--- config.mk ---
export PLATFORM = ihp-sg13g2
export DESIGN_NAME = boot_clock_gen_flat
export DESIGN_NICKNAME = d
export VERILOG_FILES = /design/src/rtl/boot_clock_pkg.sv /design/src/rtl/boot_clock_gen_if.sv /design/src/rtl/boot_clock_div_ch.sv /design/src/rtl/boot_clock_gen.sv /design/src/flat_wrapper.sv
export SDC_FILE = /design/constraint.sdc
export NUM_CORES = 1
export LEC_CHECK = 0
export BUFFER_PORTS_ARGS = -buffer_cell sg13g2_buf_2
export CAP_MARGIN = 25
export CORE_MARGIN = 30
export CORE_UTILIZATION = 55
export DETAILED_ROUTE_END_ITERATION = 10
export PLACE_DENSITY = 0.83
export SLEW_MARGIN = 25
export SYNTH_ARGS = -nofsm -noshare
export SYNTH_HDL_FRONTEND = slang
export SYNTH_SLANG_ARGS = --single-unit
export TNS_END_PERCENT = 100
--- constraint.sdc ---
create_clock -name CLK -period 1.5 [get_ports CLK]
set_input_delay 0.075 -clock CLK [delete_from_list [all_inputs] [get_ports CLK]]
set_output_delay 0.075 -clock CLK [all_outputs]
set_load 0.005 [all_outputs]
--- src/rtl/boot_clock_pkg.sv ---
// boot_clock_gen shared types and helpers.
// Per-channel state is stored at MAX_DIV_W and zero-extended from DIV_WIDTH.
package boot_clock_pkg;

  localparam int MAX_CH    = 8;
  localparam int MAX_DIV_W = 16;

  typedef logic [MAX_DIV_W-1:0] div_t;

  localparam div_t MIN_DIV = div_t'(2);

  typedef struct packed {
    div_t cnt;
    div_t div;
    div_t pending;
    logic pend_valid;
    logic run;
  } ch_state_t;

  function automatic div_t eff_div(div_t d);
    return (d < MIN_DIV) ? MIN_DIV : d;
  endfunction

endpackage

--- src/rtl/boot_clock_gen_if.sv ---
// boot_clock_gen divide-ratio load bus.
// Master drives a one-cycle DIV_LOAD strobe with target channel and ratio.
interface boot_clock_gen_if #(
  parameter int NUM_CH    = 2,
  parameter int DIV_WIDTH = 8
);

  localparam int CH_W = (NUM_CH > 1) ? $clog2(NUM_CH) : 1;

  logic                 DIV_LOAD;
  logic [CH_W-1:0]      DIV_CH;
  logic [DIV_WIDTH-1:0] DIV_VAL;

  modport master (
    output DIV_LOAD,
    output DIV_CH,
    output DIV_VAL
  );

  modport slave (
    input DIV_LOAD,
    input DIV_CH,
    input DIV_VAL
  );

endinterface

--- src/rtl/boot_clock_div_ch.sv ---
// boot_clock_gen single channel: programmable divider with
// wrap-aligned stop and deferred ratio update.
module boot_clock_div_ch
  import boot_clock_pkg::*;
#(
  parameter int DIV_WIDTH   = 8,
  parameter int DEFAULT_DIV = 4
) (
  input  logic                 clk,
  input  logic                 rst_n,
  input  logic                 en,
  input  logic                 ld,
  input  logic [DIV_WIDTH-1:0] ld_val,
  output logic                 o,
  output logic                 tick,
  output logic                 active
);

  ch_state_t st_q, st_d;
  logic      o_q, o_d;
  logic      tick_q, tick_d;

  div_t n;
  div_t h;
  div_t cnt_inc;
  div_t val;
  div_t nxt_div;
  logic at_end;
  logic is_idle;
  logic is_wrap;
  logic is_run;

  always_comb begin
    val     = div_t'(ld_val);
    n       = eff_div(st_q.div);
    h       = n >> 1;
    cnt_inc = st_q.cnt + div_t'(1);
    at_end  = (st_q.cnt == (n - div_t'(1)));
    is_idle = !st_q.run;
    is_wrap = st_q.run && at_end;
    is_run  = st_q.run && !at_end;
    // A load on the wrap edge beats an older pending value
    nxt_div = st_q.pend_valid ? st_q.pending : st_q.div;
    if (ld) begin
      nxt_div = val;
    end
  end

  always_comb begin
    st_d   = st_q;
    o_d    = o_q;
    tick_d = 1'b0;
    unique case (1'b1)
      is_idle: begin
        o_d = 1'b0;
        if (ld) begin
          st_d.div = val;
        end
        if (en) begin
          st_d.cnt = '0;
          st_d.run = 1'b1;
          o_d      = 1'b1;
          tick_d   = 1'b1;
        end
      end
      is_wrap: begin
        st_d.div        = nxt_div;
        st_d.pend_valid = 1'b0;
        st_d.cnt        = '0;
        if (en) begin
          o_d    = 1'b1;
          tick_d = 1'b1;
        end else begin
          o_d      = 1'b0;
          st_d.run = 1'b0;
        end
      end
      is_run: begin
        st_d.cnt = cnt_inc;
        o_d      = (cnt_inc < h);
        if (ld) begin
          st_d.pending    = val;
          st_d.pend_valid = 1'b1;
        end
      end
      default: begin
        st_d = st_q;
      end
    endcase
  end

  always_ff @(posedge clk) begin
    if (!rst_n) begin
      st_q.cnt        <= '0;
      st_q.div        <= div_t'(DEFAULT_DIV);
      st_q.pending    <= '0;
      st_q.pend_valid <= 1'b0;
      st_q.run        <= 1'b0;
      o_q             <= 1'b0;
      tick_q          <= 1'b0;
    end else begin
      st_q   <= st_d;
      o_q    <= o_d;
      tick_q <= tick_d;
    end
  end

  assign o      = o_q;
  assign tick   = tick_q;
  assign active = st_q.run;

endmodule

--- src/rtl/boot_clock_gen.sv ---
// boot_clock_gen top: decodes the load bus into per-channel strobes
// and instantiates one divider per channel.
module boot_clock_gen
  import boot_clock_pkg::*;
#(
  parameter int NUM_CH      = 2,
  parameter int DIV_WIDTH   = 8,
  parameter int DEFAULT_DIV = 4
) (
  input  logic              CLK,
  input  logic              RST_N,
  input  logic [NUM_CH-1:0] EN,
  boot_clock_gen_if.slave   cfg,
  output logic [NUM_CH-1:0] O,
  output logic [NUM_CH-1:0] TICK,
  output logic [NUM_CH-1:0] ACTIVE
);

  localparam int CH_W = (NUM_CH > 1) ? $clog2(NUM_CH) : 1;

  logic [NUM_CH-1:0] ld;

  // Out-of-range channel numbers match no strobe and are dropped
  always_comb begin
    ld = '0;
    for (int i = 0; i < NUM_CH; i++) begin
      if (cfg.DIV_LOAD && (cfg.DIV_CH == CH_W'(i))) begin
        ld[i] = 1'b1;
      end
    end
  end

  for (genvar g = 0; g < NUM_CH; g++) begin : g_ch
    boot_clock_div_ch #(
      .DIV_WIDTH   (DIV_WIDTH),
      .DEFAULT_DIV (DEFAULT_DIV)
    ) u_ch (
      .clk    (CLK),
      .rst_n  (RST_N),
      .en     (EN[g]),
      .ld     (ld[g]),
      .ld_val (cfg.DIV_VAL),
      .o      (O[g]),
      .tick   (TICK[g]),
      .active (ACTIVE[g])
    );
  end

endmodule

--- src/flat_wrapper.sv ---
// flat-port wrapper written by rule: the top's interface ports become plain ports
module boot_clock_gen_flat import boot_clock_pkg::*;
#(
  parameter int NUM_CH      = 2,
  parameter int DIV_WIDTH   = 8,
  parameter int DEFAULT_DIV = 4
)
  (CLK, RST_N, EN, O, TICK, ACTIVE, cfg_DIV_LOAD, cfg_DIV_CH, cfg_DIV_VAL);
  boot_clock_gen_if #(.NUM_CH(NUM_CH), .DIV_WIDTH(DIV_WIDTH)) cfg_i ();
  input  logic CLK;
  input  logic RST_N;
  input  logic [NUM_CH-1:0] EN;
  output logic [NUM_CH-1:0] O;
  output logic [NUM_CH-1:0] TICK;
  output logic [NUM_CH-1:0] ACTIVE;
  input wire logic [$bits(cfg_i.DIV_LOAD)-1:0] cfg_DIV_LOAD;
  input wire logic [$bits(cfg_i.DIV_CH)-1:0] cfg_DIV_CH;
  input wire logic [$bits(cfg_i.DIV_VAL)-1:0] cfg_DIV_VAL;
  assign cfg_i.DIV_LOAD = cfg_DIV_LOAD;
  assign cfg_i.DIV_CH = cfg_DIV_CH;
  assign cfg_i.DIV_VAL = cfg_DIV_VAL;
  boot_clock_gen #(.NUM_CH(NUM_CH), .DIV_WIDTH(DIV_WIDTH), .DEFAULT_DIV(DEFAULT_DIV)) u_core (.CLK(CLK), .RST_N(RST_N), .EN(EN), .cfg(cfg_i), .O(O), .TICK(TICK), .ACTIVE(ACTIVE));
endmodule
--- ihp-sg13g2_excerpts/config.mk ---
# Excerpt of ihp-sg13g2/config.mk
# A value set with ?= is a default, which the design's own settings replace.
export DONT_USE_CELLS += \
sg13g2_lgcp_1 \
sg13g2_sighold \
sg13g2_slgcp_1 \
sg13g2_dfrbp_2
export IO_PLACER_V ?= Metal2
export IO_PLACER_H ?= Metal3
export CORE_MARGIN ?= 17.5
export PLACE_DENSITY ?= 0.65
export MIN_ROUTING_LAYER    ?= Metal2
export MAX_ROUTING_LAYER    ?= Metal5
--- ihp-sg13g2_excerpts/tech.lef ---
# Excerpt of ihp-sg13g2/lef/sg13g2_tech.lef
LAYER Metal2
  TYPE ROUTING ;
  DIRECTION VERTICAL ;
  PITCH 0.48 ;
  WIDTH 0.20 ;
END Metal2
LAYER Metal3
  TYPE ROUTING ;
  DIRECTION HORIZONTAL ;
  PITCH 0.42 ;
  WIDTH 0.20 ;
END Metal3
LAYER Metal4
  TYPE ROUTING ;
  DIRECTION VERTICAL ;
  PITCH 0.48 ;
  WIDTH 0.20 ;
END Metal4
LAYER Metal5
  TYPE ROUTING ;
  DIRECTION HORIZONTAL ;
  PITCH 0.42 ;
  WIDTH 0.20 ;
END Metal5
# Excerpt of ihp-sg13g2/lef/sg13g2_stdcell.lef
SITE CoreSite
  CLASS CORE ;
  SIZE 0.48 BY 3.78 ;
END CoreSite
--- ihp-sg13g2_excerpts/setRC.tcl ---
# Excerpt of ihp-sg13g2/setRC.tcl
# kohm/um and pF/um, for estimates until the routed wires are extracted.
set_layer_rc -layer Metal2 -resistance 2.53519E-03 -capacitance 1.69121E-04
set_layer_rc -layer Metal3 -resistance 1.54329E-03 -capacitance 1.82832E-04
set_layer_rc -layer Metal4 -resistance 6.31424E-04 -capacitance 1.66454E-04
set_layer_rc -layer Metal5 -resistance 6.84051E-04 -capacitance 8.57431E-05
set_wire_rc -signal -resistance 2.07259E-03 -capacitance 1.73072E-04
set_wire_rc -clock -resistance 2.48603E-03 -capacitance 1.44812E-04
--- ihp-sg13g2_excerpts/cells.lib ---
/* Parts of the Liberty data used for synthesis and timing (excerpt, values as in the source). It
   holds, for a selection of cell families, the type with the most total area after synthesis (run
   1). Some cells of the worst setup path after synthesis (run 1) are included. Delay tables are
   given for some arcs of that path, cut to the rows and columns near its slews and loads. Of an
   arc's conditions, only those that set its delay on the path are kept. Other cells, attributes and
   tables are omitted. */
/* ihp-sg13g2/lib/sg13g2_stdcell_typ_1p20V_25C.lib */
library (sg13g2_stdcell_typ_1p20V_25C) {
  delay_model : table_lookup;
  capacitive_load_unit (1,pf);
  leakage_power_unit : "1pW";
  time_unit : "1ns";
  voltage_unit : "1V";
  nom_temperature : 25;
  nom_voltage : 1.2;
  operating_conditions (sg13g2_stdcell_typ_1p20V_25C) {
    process : 1;
    temperature : 25;
    voltage : 1.2;
  }
  lu_table_template (TIMING_DELAY_7x7ds1) {
    variable_1 : input_net_transition;
    variable_2 : total_output_net_capacitance;
  }
  cell (sg13g2_a21o_1) {
    area : 12.7008;
    cell_leakage_power : 158.296;
    pin (X) {
      direction : "output";
      function : "((A1*A2)+B1)";
    }
    pin (A1) {
      direction : "input";
      capacitance : 0.00271758;
    }
    pin (A2) {
      direction : "input";
      capacitance : 0.00280734;
    }
    pin (B1) {
      direction : "input";
      capacitance : 0.00263163;
    }
  }
  cell (sg13g2_buf_8) {
    area : 23.5872;
    pin (X) {
      direction : "output";
      function : "A";
      timing () {
        related_pin : "A";
        timing_sense : positive_unate;
        timing_type : combinational;
        cell_rise (TIMING_DELAY_7x7ds1) {
          index_1 ("0.0186, 0.0966");
          index_2 ("0.001, 0.1872, 0.312");
          values ( \
            "0.0558704, 0.128711, 0.172578", \
            "0.0936785, 0.167695, 0.211413" \
          );
        }
      }
    }
    pin (A) {
      direction : "input";
      capacitance : 0.00856578;
    }
  }
  cell (sg13g2_dfrbpq_1) {
    area : 48.9888;
    cell_leakage_power : 510.516;
    pin (Q) {
      direction : "output";
      function : "IQ";
      timing () {
        related_pin : "CLK";
        timing_sense : non_unate;
        timing_type : rising_edge;
        cell_fall (TIMING_DELAY_7x7ds1) {
          index_1 ("0.0186, 0.0966, 0.174");
          index_2 ("0.001, 0.0234");
          values ( \
            "0.154285, 0.209118", \
            "0.191894, 0.246853", \
            "0.217177, 0.272107" \
          );
        }
      }
    }
    pin (CLK) {
      direction : "input";
      capacitance : 0.00276968;
    }
    pin (D) {
      direction : "input";
      capacitance : 0.00141962;
    }
    pin (RESET_B) {
      direction : "input";
      capacitance : 0.00508666;
    }
    ff (IQ,IQN) {
      clear : "RESET_B'";
      clocked_on : "CLK";
      next_state : "D";
    }
  }
  cell (sg13g2_mux2_1) {
    area : 18.144;
    pin (X) {
      direction : "output";
      function : "(!S*A0)+(S*A1)";
      timing () {
        related_pin : "S";
        timing_sense : positive_unate;
        timing_type : combinational;
        when : "(!A0 * A1)";
        cell_fall (TIMING_DELAY_7x7ds1) {
          index_1 ("0.0186, 0.0966");
          index_2 ("0.001, 0.0234");
          values ( \
            "0.108231, 0.174103", \
            "0.13872, 0.20482" \
          );
        }
      }
    }
    pin (A0) {
      direction : "input";
      capacitance : 0.00278055;
    }
    pin (A1) {
      direction : "input";
      capacitance : 0.00288461;
    }
    pin (S) {
      direction : "input";
      capacitance : 0.00505031;
    }
  }
  cell (sg13g2_nand3_1) {
    area : 9.072;
    pin (Y) {
      direction : "output";
      function : "!(A*B*C)";
      timing () {
        related_pin : "C";
        timing_sense : negative_unate;
        timing_type : combinational;
        cell_fall (TIMING_DELAY_7x7ds1) {
          index_1 ("0.0186, 0.0966, 0.174");
          index_2 ("0.001, 0.0234");
          values ( \
            "0.0571511, 0.192513", \
            "0.0828929, 0.223763", \
            "0.099889, 0.250183" \
          );
        }
      }
    }
    pin (A) {
      direction : "input";
      capacitance : 0.00287977;
    }
    pin (B) {
      direction : "input";
      capacitance : 0.00300949;
    }
    pin (C) {
      direction : "input";
      capacitance : 0.00297917;
    }
  }
  cell (sg13g2_o21ai_1) {
    area : 9.072;
    cell_leakage_power : 126.64;
    pin (Y) {
      direction : "output";
      function : "!((A1+A2)*B1)";
    }
    pin (A1) {
      direction : "input";
      capacitance : 0.00337155;
    }
    pin (A2) {
      direction : "input";
      capacitance : 0.0033406;
    }
    pin (B1) {
      direction : "input";
      capacitance : 0.00320963;
    }
  }
  cell (sg13g2_or4_1) {
    area : 14.5152;
    pin (X) {
      direction : "output";
      function : "(A+B+C+D)";
      timing () {
        related_pin : "D";
        timing_sense : positive_unate;
        timing_type : combinational;
        cell_rise (TIMING_DELAY_7x7ds1) {
          index_1 ("0.0186, 0.0966, 0.174");
          index_2 ("0.001, 0.0234, 0.039");
          values ( \
            "0.0574762, 0.123888, 0.167365", \
            "0.0945454, 0.161884, 0.205527", \
            "0.11793, 0.186683, 0.230225" \
          );
        }
      }
    }
    pin (A) {
      direction : "input";
      capacitance : 0.00258785;
    }
    pin (B) {
      direction : "input";
      capacitance : 0.00249715;
    }
    pin (C) {
      direction : "input";
      capacitance : 0.00246439;
    }
    pin (D) {
      direction : "input";
      capacitance : 0.00238229;
    }
  }
}
; ---- After elaboration in Yosys (flattened, before gate mapping)
; Cells that the tools add are included.
[word_totals]
reg_bits = 88
input_bits = 14
out_inout_bits = 6
wordCells = 97
[op_classes]
add_sub_neg = 4
magnitude_cmp = 4
eq_ne = 12
muxes = 30
n_bitwise = 1
reduce_logical = 32
[op_table]
columns = operator, count
row1 = 2-to-1 mux 16 bit, 10
row2 = case mux 16 bit (3 select lines), 2
row3 = case mux 16 bit (2 select lines), 2
row4 = "adder 16 x 1 -> 16 bit, second input constant", 2
row5 = == test 16 bit, 2
row6 = less-than comparator 16 x 15 -> 1 bit, 2
row7 = "less-than comparator 16 x 2 -> 1 bit, second input constant", 2
row8 = "subtractor 16 x 1 -> 16 bit, second input constant", 2
row9 = "!= test 2 bit, second input constant", 8
row10 = AND reduction 2 bit, 8
row11 = case mux 1 bit (2 select lines), 6
row12 = AND reduction 3 bit, 4
row13 = nonzero test 2 bit, 6
row14 = 2-to-1 mux 1 bit, 10
row15 = logical AND 1 bit, 6
row16 = "!= test 3 bit, second input constant", 2
row17 = nonzero test 3 bit, 2
row18 = logical NOT 1 bit, 4
row19 = OR reduction 2 bit, 2
row20 = inverter 1 bit, 1

; ---- Logic depth before layout (Yosys ltp)
; Gate-level depths: netlist (run 1).
[depth]
word_depth = 8
ltp_mapped = 12
depth_no_buf = 8

; ---- Cells and area by module
; Synthesis (run 1) repeated with hierarchy kept, for this count alone.
[unflattened]
cells_unflattened = 592
area_unflattened_um2 = 8825.0
[modules_own_cells]
columns = mod, n_inst, cells_per_inst, area_each_um2, seq_area_each_um2
row1 = boot_clock_div_ch, 2, 295, 4401.6, 1763.6
row2 = boot_clock_gen, 1, 2, 21.8, 0.0

; ---- Worst setup path after synthesis (run 1)
; OpenSTA, ideal clock, no wires.
[synth_path]
path_kind = flip-flop to flip-flop
from = reg u_core.g_ch[0].u_ch.st_q[19] (netlist bit)
to = reg u_core.g_ch[0].u_ch.st_q[41] (netlist bit)
setup_ns = 0.117
arrival_ns = 1.527
required_time_ns = 1.383
setup_slack_ns = -0.144
stages_incl_launch_ff = 13
n_path_buf = 4
synth_period_minus_slack_ns = 1.644
path_cell_list = dfrbpq_1 buf_16 nor4_2 a21oi_2 mux2_1 nor4_2 or4_1 buf_8 nand3_1 buf_8 buf_16 nor4_2 a21o_1
[synth_via]
elab_chain_cells = 8
elab_cells_between_ends = 10
cone_classes = 1 x add/sub / 1 x order compare / 1 x eq/ne / 2 x mux / 5 x reduce/logical
[synth_rtl]
columns = item, line_no
row1 = start: declaration, boot_clock_div_ch.sv:19  ; ch_state_t st_q, st_d;
row2 = start signal: assignment, boot_clock_div_ch.sv:102  ; st_q <= st_d;
row3 = less-than comparator 16 x 2 -> 1 bit, boot_clock_pkg.sv:21  ; return (d < MIN_DIV) ? MIN_DIV : d;
row4 = 2-to-1 mux 16 bit *, boot_clock_pkg.sv:21
row5 = subtractor 16 x 1 -> 16 bit *, boot_clock_div_ch.sv:38  ; at_end = (st_q.cnt == (n - div_t'(1)));
row6 = == test 16 bit *, boot_clock_div_ch.sv:38
row7 = logical NOT 1 bit, boot_clock_div_ch.sv:41  ; is_run = st_q.run && !at_end;
row8 = logical AND 1 bit, boot_clock_div_ch.sv:41
row9 = nonzero test 3 bit (no line), --
row10 = AND reduction 2 bit (no line), --
; Every way passes the cells marked *; elsewhere a longest branch is shown, timed or not.
; A chain may end at the register's enable or synchronous reset.

; ---- Worst setup path after layout (run 1)
[layout_path]
from = reg u_core.g_ch[0].u_ch.st_q[18] (netlist bit)
to = reg u_core.g_ch[0].u_ch.st_q[3] (netlist bit)
[layout_via]
elab_chain_cells = 7
[layout_rtl]
columns = item, line_no
row1 = less-than comparator 16 x 2 -> 1 bit, boot_clock_pkg.sv:21
row2 = 2-to-1 mux 16 bit *, boot_clock_pkg.sv:21
row3 = subtractor 16 x 1 -> 16 bit *, boot_clock_div_ch.sv:38
row4 = == test 16 bit *, boot_clock_div_ch.sv:38
row5 = logical NOT 1 bit *, boot_clock_div_ch.sv:41
row6 = logical AND 1 bit *, boot_clock_div_ch.sv:41
row7 = AND reduction 2 bit (no line) *, --
; Marks and branches as above.

; ---- Cells and area after synthesis (run 1), for the excerpt's cell types
[synth_cells_by_type]
columns = cell_type, count, area_um2
row1 = dfrbpq_1, 72, 3527.2
row2 = o21ai_1, 71, 644.1
row3 = a21o_1, 29, 368.3
row4 = buf_8, 14, 330.2
row5 = mux2_1, 18, 326.6
row6 = nand3_1, 33, 299.4
row7 = or4_1, 4, 58.1
row8 = other types (28), 363, 3693.8
row9 = all cells, 604, 9247.7

; ---- Cell delays on the worst setup path before layout (run 1)
; OpenSTA, ideal clock, no wires.
[synth_path_start]
path_kind = flip-flop to flip-flop
launch_clk_at_ns = 0.0000
[synth_arcs]
columns = cell_type, pins, edges, in_slew_ns, fanout, output_load_pF, arc_delay_ns
row1 = dfrbpq_1, CLK -> Q, rise -> fall, 0.0000, 1, 0.0168, 0.1839
row2 = buf_16, A -> X, fall -> fall, 0.0597, 9, 0.0298, 0.0878
row3 = nor4_2, B -> Y, fall -> rise, 0.0229, 4, 0.0175, 0.2070
row4 = a21oi_2, A1 -> Y, rise -> fall, 0.2062, 1, 0.0050, 0.0976
row5 = mux2_1, S -> X, fall -> fall, 0.0654, 1, 0.0058, 0.1407
row6 = nor4_2, A -> Y, fall -> rise, 0.0440, 1, 0.0025, 0.1284
row7 = or4_1, D -> X, rise -> rise, 0.0861, 1, 0.0087, 0.1127
row8 = buf_8, A -> X, rise -> rise, 0.0499, 6, 0.0174, 0.0775
row9 = nand3_1, C -> Y, rise -> fall, 0.0237, 1, 0.0084, 0.1038
row10 = buf_8, A -> X, fall -> fall, 0.0937, 10, 0.0514, 0.1169
row11 = buf_16, A -> X, fall -> fall, 0.0368, 10, 0.0450, 0.0796
row12 = nor4_2, C -> Y, fall -> rise, 0.0250, 1, 0.0027, 0.1036
row13 = a21o_1, B1 -> X, rise -> rise, 0.0953, 1, 0.0014, 0.0876
[synth_capture]
arrival_ns = 1.5272
required_time_ns = 1.3834
setup_slack_ns = -0.1438

==> results of run 1 <==
## final cells by class
type	count	area, um^2	share of cell area, %
Inverter	30	163	1.42
Sequential cell	72	3550	30.9
Clock inverter	8	43.5	0.379
Multi-Input combinational cell	431	4740	41.2
Clock buffer	17	392	3.41
Timing Repair Buffer	195	2080	18.1
Tie cell	72	523	4.55
## power groups by stage
| stage | clock network (mW) | registers (mW) | logic (mW) |
|---|---|---|---|
| 6_report | 1.36 | 2.72 | 0.678 |
| 5_1_grt | 1.45 | 2.72 | 0.735 |
| 4_1_cts | 1.37 | 2.72 | 0.619 |
| 3_5_place_dp | 0 | 2.73 | 0.540 |
| 3_3_place_gp | 0 | 2.73 | 0.521 |
| 2_1_floorplan | 0 | 2.72 | 0.461 |
## layout by cell type (no fill, tap or decap), types with 2 or more instances in the layout
master / netlist / routed
nor2_1: 35 / 27
buf_8: 14 / 33
buf_2: 13 / 36
or4_1: 4 / 4
nor4_1: 14 / 6
xnor2_1: 11 / 11
a21o_1: 29 / 28
nor3_1: 34 / 23
nand3_1: 33 / 33
nor2_2: 0 / 8
inv_1: 30 / 38
dfrbpq_1: 72 / 59
and4_1: 5 / 5
or3_1: 2 / 2
o21ai_1: 71 / 71
or2_1: 2 / 2
a21oi_1: 27 / 23
nand2_2: 3 / 6
mux2_1: 18 / 18
and3_1: 3 / 3
a221oi_1: 12 / 12
a22oi_1: 8 / 8
buf_16: 4 / 5
nor4_2: 6 / 14
buf_1: 20 / 122
nor2b_1: 25 / 24
dfrbpq_2: 0 / 13
tiehi: 1 / 72
nand2b_1: 10 / 10
nand2_1: 41 / 38
nor3_2: 13 / 24
nand4_1: 2 / 2
xor2_1: 6 / 6
buf_4: 19 / 5
a21oi_2: 2 / 6
dlygate4sd3_1: 0 / 11
and2_1: 14 / 13
## synthesized netlist by cell type, types with 8 or more instances
library cell	number	area (um^2)
o21ai_1	71	644
buf_4	19	276
nand2b_1	10	90.7
nor2b_1	25	227
a21oi_1	27	245
buf_1	20	145
mux2_1	18	327
and2_1	14	127
buf_8	14	330
nand2_1	41	298
nand3_1	33	299
a221oi_1	12	174
nor3_1	34	308
dfrbpq_1	72	3530
buf_2	13	118
nor4_1	14	152
inv_1	30	163
xnor2_1	11	160
nor3_2	13	212
nor2_1	35	254
a22oi_1	8	86.8
a21o_1	29	368
## through the flow
stage	utilization [%]	setup WS [ns]	total power, mW	area, um^2
4_1_cts	68.0	-0.122	4.70	11300
3_3_place_gp	61.7	-0.140	3.25	10200
2_1_floorplan	-	-0.119	3.18	9910
6_report	69.2	-0.202	4.75	11500
3_5_place_dp	61.7	-0.202	3.28	10200
5_1_grt	69.2	-0.334	4.91	11500
## sequential cells by signal, indices dropped and copies added (netlist names)
name	flops
u_core.g_ch.u_ch.o	2
u_core.g_ch.u_ch.tick	2
u_core.g_ch.u_ch.active	2
u_core.g_ch.u_ch.st_q	66
## repair_timing
item / 4_1_cts / 5_1_grt
hold buffers: 11 / 0
endpoints found under the hold margin: 25 / 0
gates resized for setup: 50 / 23
setup endpoints to repair: 69 / 71
pin swaps: 73 / 26
setup buffers: 17 / 10
## critical path: stages (launching register included)
cell and delay [ns]:
dfrbpq_2 0.20, nor4_2 0.16, buf_2 0.15, a21oi_2 0.08
mux2_1 0.15, nor4_2 0.14, or4_1 0.15, buf_2 0.11
nand3_1 0.13, buf_2 0.15, buf_1 0.08, nand3_1 0.05
o21ai_1 0.05
## layer usage
metal	global-route usage (%)	up-vias	routed length (um)
Metal1	-	2508	-
Metal2	19.2	2316	9830
Metal3	10.2	339	7640
Metal4	0.209	2	1850
Metal5	0	-	6
## final timing paths
path / start / slack [ns] / cells after the start / endpoint
max: u_core.g_ch[0].u_ch.st_q[18] / -0.20 / 12 / u_core.g_ch[0].u_ch.st_q[3]
min: cfg_DIV_CH / 0.04 / 4 / u_core.g_ch[0].u_ch.st_q[1]
max reg2reg: u_core.g_ch[0].u_ch.st_q[18] / -0.20 / 12 / u_core.g_ch[0].u_ch.st_q[3]
min reg2reg: u_core.g_ch[0].u_ch.st_q[1] / 0.30 / 2 / u_core.g_ch[0].u_ch.st_q[1]
## cell families (layout without fill, tap and decap cells)
family / after synthesis / count (layout) / share of synthesized area [%]
flip-flops: 72 / 72 / 38.1
AND/OR/NAND/NOR: 247 / 247 / 25.7
multiplexers: 18 / 18 / 3.53
XOR/XNOR: 17 / 17 / 2.67
buffers and inverters: 100 / 250 / 13.1
AO/OA/AOI/OAI: 149 / 149 / 16.7
other: 1 / 72 / 0.0785
==> impl_metrics.yaml, run 1 <==
power_and_ir_drop:
  ir_worst_vdd_mv: 8.57
  leakagePower_nw: 412
  p_sw_share_pct: 19.6
  powerDensity_nw_per_um2: 414
  p_comb_share_pct: 14.3
  seq_power_share_pct: 57.2
  p_sw_mw: 0.930
  p_int_mw: 3.82
  p_clk_share_pct: 28.6
route:
  wl_per_cell_um: 23.4
  ant_nets: 0
  drc: 0
  drt-initial-drc-count: 333
  drt-total-wl_um: 19300
  post_drt_via_cell_ratio: 6.26
  firstDrtPassIters: 5
  vias: 5165
layout:
  layout.cells.non_filler: 825
  syn_to_final_growth_pct: 24.2
  n_antenna_cell: 0
  fin_nets: 833
  fillers: 708
  drive_gt1_share_pct: 18.5
clock_network:
  root_buffer: "buf_4"
  clk_latency_ns: 0.34
  cts.htree.levels: 4
  tritoncts: "built"
  cts_buffer_depth: 2
  numCtsBuffers: 17
  numClockSinks: 72
  clkTransAtPathRegs_ns: 0.03
yosys:
  synth_ff_type: "dfrbpq_1"
  ys_types: 35
  avgSynthCellArea_um2: 15.3
  ys_seq_area_share_pct: 38.1
  yosys_register_bits: 72
  synthesis.area_um2: 9250
  yosysWarningCount: 1
  synthCells: 604
place:
  place_hpwl_um: 13300
  port_buffers: 19
  dp.cells: 765
  globalplace.congestion: 0.493
grt:
  grt-ovfl-total: 0
  grtUsageTotal_pct: 7.13
  grt_max_degree: 17
  grt_pass1_wl_um: 30600
  antenna_found_initial: 0
  grt_pass1_vias: 4853
sta:
  drv_fanout: 1
  worst_pin_slew_ns: 0.333
  clock_skew_ns: 0.00884
  whs_ns: 0.0377
  fin_crit_sh_pct: 113
  slew_headroom_pct: 86.7
  grt_setup_unrepaired: "true"
  setup_viol: 69
  fin_ws_ns: -0.202
  fin_crit_ns: 1.70
  finalHoldViolations: 0
  finalSetupTns_ns: -9.19
  final-max-slew-violation-count: 0
  fmax_mhz: 588
worst_setup_path:
  cp-start-kind: "flip-flop"
  crit_required_ns: 1.72
  critical_path_class: "reg -> reg"
  crit_path_max_fanout: 7
  crit_arrival_ns: 1.92
  endpoint_kind: "flip-flop"
run_status:
  status: "finished with violations"
  failed_checks: "fanout limit, setup timing"
flow_run:
  max_cap_violations: 0
floorplanning:
  die_w_um: 190
  taps: 0
  core_area_um2: 16600
  die_area_um2: 36000
  start_util_pct: 55.7
  rows: 34
  fp.dieH_um: 190
  boundaryPins: 20
hold_path:
  hp-class: "in -> reg"
(Power assumes the default switching activity.)
==> inputs of run 2 (changes only) <==
--- a/config.mk
+++ b/config.mk
@@ -10,6 +10,7 @@
 export CORE_MARGIN = 30
 export CORE_UTILIZATION = 55
 export DETAILED_ROUTE_END_ITERATION = 10
+export GPL_TIMING_DRIVEN = 0
 export PLACE_DENSITY = 0.83
 export SLEW_MARGIN = 25
 export SYNTH_ARGS = -nofsm -noshare
==> constraint.sdc (replaced) <==
create_clock -name CLK -period 1.5 [get_ports CLK]
set_input_delay 0.225 -clock CLK [delete_from_list [all_inputs] [get_ports CLK]]
set_output_delay 0.225 -clock CLK [all_outputs]
set_load 0.005 [all_outputs]
==> run 2 against run 1 <==
Against the previous run:
- the run still ends with fanout limit, setup timing unresolved
- critical path depth grew 2
- clock-buffer cell count is the same
- combinational power is 25% higher
- critical path type unchanged
- critical endpoint is now u_core.g_ch[0].u_ch.st_q[20]
==> impl_metrics.yaml, run 2 (synthesized netlist as in run 1, its figures left out) <==
clock_network:
  root_buffer: "buf_4"
  cts_buffer_depth: 2
  numClockSinks: 72
  cts.htree.levels: 4
  tritoncts: "built"
  hold_buffers: 0
  clkTransAtPathRegs_ns: 0.03
  clk_latency_ns: 0.34
  numCtsBuffers: 17
grt:
  grtUsageTotal_pct: 7.25
  grt-ovfl-total: 0
  use_metal2_pct: 18.3
  grt_max_degree: 17
  metal4_usage_pct: 0.406
  busiest_layer: "Metal2"
  grtUsagemetal3_pct: 11.1
  antenna_found_initial: 0
  grt_pass1_wl_um: 31000
  grt_pass1_vias: 4846
flow_run:
  max_cap_violations: 0
layout:
  seq_area_um2: 3540
  largest_register_ff_count: 66
  multi_input_comb_area_um2: 4740
  final_util_pct: 72.7
  final_common_cell: "buf_1"
  fin_nets: 818
  final_cell_mix: "buf_1, tiehi, o21ai_1"
  fillers: 656
  drive_gt1_share_pct: 24.1
  n_antenna_cell: 0
  top_register: "u_core.g_ch.u_ch.st_q"
  syn_to_final_growth_pct: 30.4
worst_setup_path:
  crit_path_top_delay_cell: "or4_1"
  cp_cell_sequence: "buf_8 > or4_1 > buf_2 > o21ai_1 > and4_1 > o21ai_1 > or4_1 > buf_8 > a21o_1 > buf_8 > buf_16 > buf_16 > a221oi_1 > o21ai_1"
  endpoint_kind: "flip-flop"
  crit_required_ns: 1.71
  cp-start-kind: "flip-flop"
  crit_path_max_fanout: 8
  critical_path_class: "reg -> reg"
  crit_arrival_ns: 2.24
  max_stage_delay_ns: 0.24
sta:
  worst_pin_slew_ns: 0.286
  setup_viol: 71
  fmax_mhz: 492
  fin_crit_ns: 2.03
  final-max-slew-violation-count: 0
  grt_setup_unrepaired: "true"
  slew_headroom_pct: 88.6
  fin_ws_ns: -0.533
  drv_fanout: 1
  finalSetupTns_ns: -26.93
  fin_crit_sh_pct: 135
  clock_skew_ns: 0.00456
  finalHoldViolations: 0
route:
  wl_metal2_um: 10500
  drt-total-wl_um: 21100
  ant_nets: 0
  wl_metal3_um: 8740
  drt-initial-drc-count: 407
  firstDrtPassIters: 4
  post_drt_via_cell_ratio: 6.52
  wl_per_cell_um: 26.0
  vias: 5285
  metal4_wirelength_um: 1870
  drc: 0
place:
  globalplace.congestion: 0.498
  port_buffers: 18
  place_hpwl_um: 13100
  post-place-ws_ns: -0.988
power_and_ir_drop:
  p_clk_share_pct: 28.1
  seq_power_share_pct: 54.7
  p_sw_share_pct: 20.5
  powerDensity_nw_per_um2: 409
  p_int_mw: 3.93
  ir_worst_vdd_mv: 8.33
  p_sw_mw: 1.01
  leakagePower_nw: 398
  p_comb_share_pct: 17.1
floorplanning:
  start_util_pct: 55.7
  die_w_um: 190
  rows: 34
  die_area_um2: 36000
  boundaryPins: 20
  fp.dieH_um: 190
  core_area_um2: 16600
  taps: 0
hold_path:
  hp-class: "in -> reg"
run_status:
  failed_checks: "fanout limit, setup timing"
  status: "finished with violations"
run 2: worst paths after layout:
kind / slack, ns / start / cells past startpoint / end
max: -0.53 / u_core.g_ch[0].u_ch.st_q[19] / 14 / u_core.g_ch[0].u_ch.st_q[20]
min: 0.08 / EN[0] / 3 / u_core.g_ch[0].u_ch.active
max reg2reg: -0.53 / u_core.g_ch[0].u_ch.st_q[19] / 14 / u_core.g_ch[0].u_ch.st_q[20]
min reg2reg: 0.29 / u_core.g_ch[0].u_ch.st_q[6] / 2 / u_core.g_ch[0].u_ch.st_q[6]
run 2: routing by layer:
| layer | vias up | part of all wire (%) |
|---|---|---|
| Metal5 | - | 0.038 |
| Metal2 | 2445 | 50 |
| Metal4 | 4 | 8.9 |
| Metal3 | 354 | 41 |
| Metal1 | 2482 | - |
run 2: layout make-up:
| type | instances | area share, % |
|---|---|---|
| tie | 72 | 4.33 |
| timing repair buffer | 118 | 13.4 |
| inverter | 30 | 1.35 |
| sequential | 72 | 29.4 |
| clock inverter | 8 | 0.361 |
| clock buffer | 17 | 3.25 |
| multi-input combinational | 431 | 39.4 |
| buffer | 62 | 8.58 |
run 2: power groups by stage:
stage,sequential [mW],clock [mW],combinational (mW)
final,2.70,1.39,0.845
after CTS,2.70,1.39,0.754
after floorplan,2.72,0,0.461
after global routing,2.70,1.49,0.895
after detailed placement,2.72,0,0.601
after global placement,2.72,0,0.563
run 2: timing repair:
action,in CTS,in global routing
pin swaps,46,41
resized for setup,107,35
endpoints found under the setup margin,71,72
setup buffers,52,27
run 2: stage by stage:
stage	instance area [um^2]	cells	total power, mW	hold WS (ns)
CTS	11800	796	4.84	0.0559
floorplan	9910	675	3.18	0.267
global route	12100	810	5.09	0.0536
global placement	10100	693	3.28	0.278
detailed placement	10300	723	3.32	0.282
finish	12100	810	4.94	0.0769
run 2: critical path, delay by kind of cell (launching register included):
| kind | cells | cell delay (ns) |
|---|---|---|
| simple gates | 3 | 0.64 |
| flops | 1 | 0.22 |
| buf+inv | 6 | 0.52 |
| compound gates | 5 | 0.50 |
==> inputs of run 3 (changes only) <==
--- a/config.mk
+++ b/config.mk
@@ -7,10 +7,10 @@
 export LEC_CHECK = 0
 export BUFFER_PORTS_ARGS = -buffer_cell sg13g2_buf_2
 export CAP_MARGIN = 25
+export CORE_ASPECT_RATIO = 0.5
 export CORE_MARGIN = 30
 export CORE_UTILIZATION = 55
 export DETAILED_ROUTE_END_ITERATION = 10
-export GPL_TIMING_DRIVEN = 0
 export PLACE_DENSITY = 0.83
 export SLEW_MARGIN = 25
 export SYNTH_ARGS = -nofsm -noshare
==> run 3 against run 2 <==
Against the previous run:
- the flow still finishes with violations (fanout limit, setup timing)
- register-to-register slack worse by 0.02 ns
- power up 19%
- cell count increased by 3.7%
- largest cell class unchanged
- largest power group unchanged
==> impl_metrics.yaml, run 3 (synthesized netlist as in run 1, its figures left out) <==
power_and_ir_drop:
  leakagePower_nw: 397
  p_clk_share_pct: 40.6
  p_comb_share_pct: 13.0
  p_sw_share_pct: 20.4
  powerDensity_nw_per_um2: 489
  ir_worst_vdd_mv: 6.16
  power_mw: 5.88
  seq_power_share_pct: 46.4
  p_int_mw: 4.68
  p_sw_mw: 1.20
worst_setup_path:
  critical_path_class: "reg -> reg"
  rr_worst_depth: 9
  endpoint_kind: "flip-flop"
  timing.rr.end: "u_core.g_ch[1].u_ch.st_q[45]"
  crit_path_max_fanout: 6
  crit_path_top_delay_cell: "nor3_1"
  crit_required_ns: 1.64
  cp_cell_sequence: "nand4_1 > buf_1 > nor3_1 > and2_1 > and2_1 > nand3_1 > nor3_1 > a22oi_1 > o21ai_1"
  rrSetupSlack_ns: -0.56
  crit_arrival_ns: 2.20
  cp-start-kind: "flip-flop"
  max_stage_delay_ns: 0.30
  r2r_start: "u_core.g_ch[1].u_ch.st_q[34]"
sta:
  finalHoldViolations: 0
  fmax_mhz: 486
  drv_fanout: 1
  grt_setup_unrepaired: "true"
  setup_viol: 71
  finalSetupTns_ns: -18.60
  fin_crit_sh_pct: 137
  fin_crit_ns: 2.06
  fin_ws_ns: -0.556
  final-max-slew-violation-count: 0
  slew_headroom_pct: 86.9
  worst_pin_slew_ns: 0.327
  clock_skew_ns: 0.0116
floorplanning:
  die_area_um2: 36900
  fp.dieH_um: 152
  taps: 0
  start_util_pct: 55.7
  core_area_um2: 16600
  rows: 24
  boundaryPins: 20
  die_w_um: 243
route:
  drt-total-wl_um: 25300
  vias: 5793
  drc: 0
  firstDrtPassIters: 5
  post_drt_via_cell_ratio: 6.90
  ant_nets: 0
  drt-initial-drc-count: 701
  wl_per_cell_um: 30.2
place:
  globalplace.congestion: 0.453
  port_buffers: 19
  place_hpwl_um: 13200
clock_network:
  tritoncts: "built"
  numClockSinks: 72
  root_buffer: "buf_8"
  clkTransAtPathRegs_ns: 0.03
  cts.htree.levels: 4
  cts_buffer_depth: 2
  numCtsBuffers: 17
  clk_latency_ns: 0.30
grt:
  grtUsageTotal_pct: 7.92
  antenna_found_initial: 0
  grt_pass1_vias: 5130
  grt_pass1_wl_um: 34500
  grt-ovfl-total: 0
  grt_max_degree: 17
run_status:
  status: "finished with violations"
  failed_checks: "fanout limit, setup timing"
flow_run:
  max_cap_violations: 0
layout:
  syn_to_final_growth_pct: 30.0
  final_cell_mix: "buf_1, tiehi, o21ai_1"
  largest_register_ff_count: 66
  n_antenna_cell: 0
  top_register: "u_core.g_ch.u_ch.st_q"
  final_common_cell: "buf_1"
  final_util_pct: 72.5
  fin_nets: 842
  drive_gt1_share_pct: 20.6
hold_path:
  hold-path-endpoint: "u_core.g_ch[0].u_ch.tick"
  hp-class: "in -> reg"
  min_path_cells: 2
  min_from: "EN[0]"
run 3: changes by cell type in the layout (fill, tap and decap cells not counted), sizes merged:
cell / change
buf: +30
run 3: power by group through the flow:
stage | combinational [mW] | clock [mW] | sequential, mW
final | 0.766 | 2.39 | 2.73
after global routing | 0.803 | 2.49 | 2.73
after CTS | 0.630 | 2.37 | 2.72
after detailed placement | 0.545 | 0 | 2.74
after global placement | 0.527 | 0 | 2.73
after floorplan | 0.461 | 0 | 2.72
run 3: worst max-delay path by stage:
stage                                            start                      endpoint  slack, ns  depth (start not counted)
after floorplan           u_core.g_ch[0].u_ch.st_q[18]  u_core.g_ch[0].u_ch.st_q[41]      -0.12                         12
after global placement    u_core.g_ch[0].u_ch.st_q[18]  u_core.g_ch[0].u_ch.st_q[23]      -0.13                          9
after detailed placement  u_core.g_ch[0].u_ch.st_q[21]  u_core.g_ch[0].u_ch.st_q[20]      -0.24                         10
after global routing      u_core.g_ch[1].u_ch.st_q[34]  u_core.g_ch[1].u_ch.st_q[45]      -0.63                          9
final                     u_core.g_ch[1].u_ch.st_q[34]  u_core.g_ch[1].u_ch.st_q[45]      -0.56                          9
after CTS                 u_core.g_ch[0].u_ch.st_q[20]  u_core.g_ch[0].u_ch.st_q[45]      -0.15                         11
run 3: area by class of cell:
class	instances	area (um^2)
Clock buffer	23	793
Clock inverter	8	43.5
Fill cell	634	4570
Inverter	30	163
Multi-Input combinational cell	431	4810
Sequential cell	72	3540
Tie cell	72	523
Timing Repair Buffer	204	2150
run 3: repair_timing:
item	4_1_cts	5_1_grt
setup buffers	23	13
pin swaps	68	31
hold endpoints to repair	0	0
hold buffers	0	0
gates resized for setup	47	45
endpoints found under the setup margin	68	71
cloned	0	0
run 3: critical path: cells and delay by family, from the launching register on:
kind                   cells  cell delay (ns)
DFF                        1             0.27
buffers and inverters      1             0.18
AOI/OAI and AO/OA          2             0.21
and+or+nand+nor            6             1.24
run 3: through the flow:
stage          setup slack (ns)  hold slack [ns]  cell area, um^2  cells
4_1_cts                  -0.152            0.102            11700    829
5_1_grt                  -0.633            0.129            12000    840
3_3_place_gp             -0.134            0.279            10300    776
2_1_floorplan            -0.119            0.267             9910    675
6_report                 -0.556            0.141            12000    840
3_5_place_dp             -0.244            0.284            10300    776
run 3: layer usage:
metal	vias up	global-route usage, %	wire, um
Metal3	573	10.3	8670
Metal4	11	1.33	4200
Metal1	2543	-	-
Metal2	2666	21.3	12400
Metal5	-	0	60
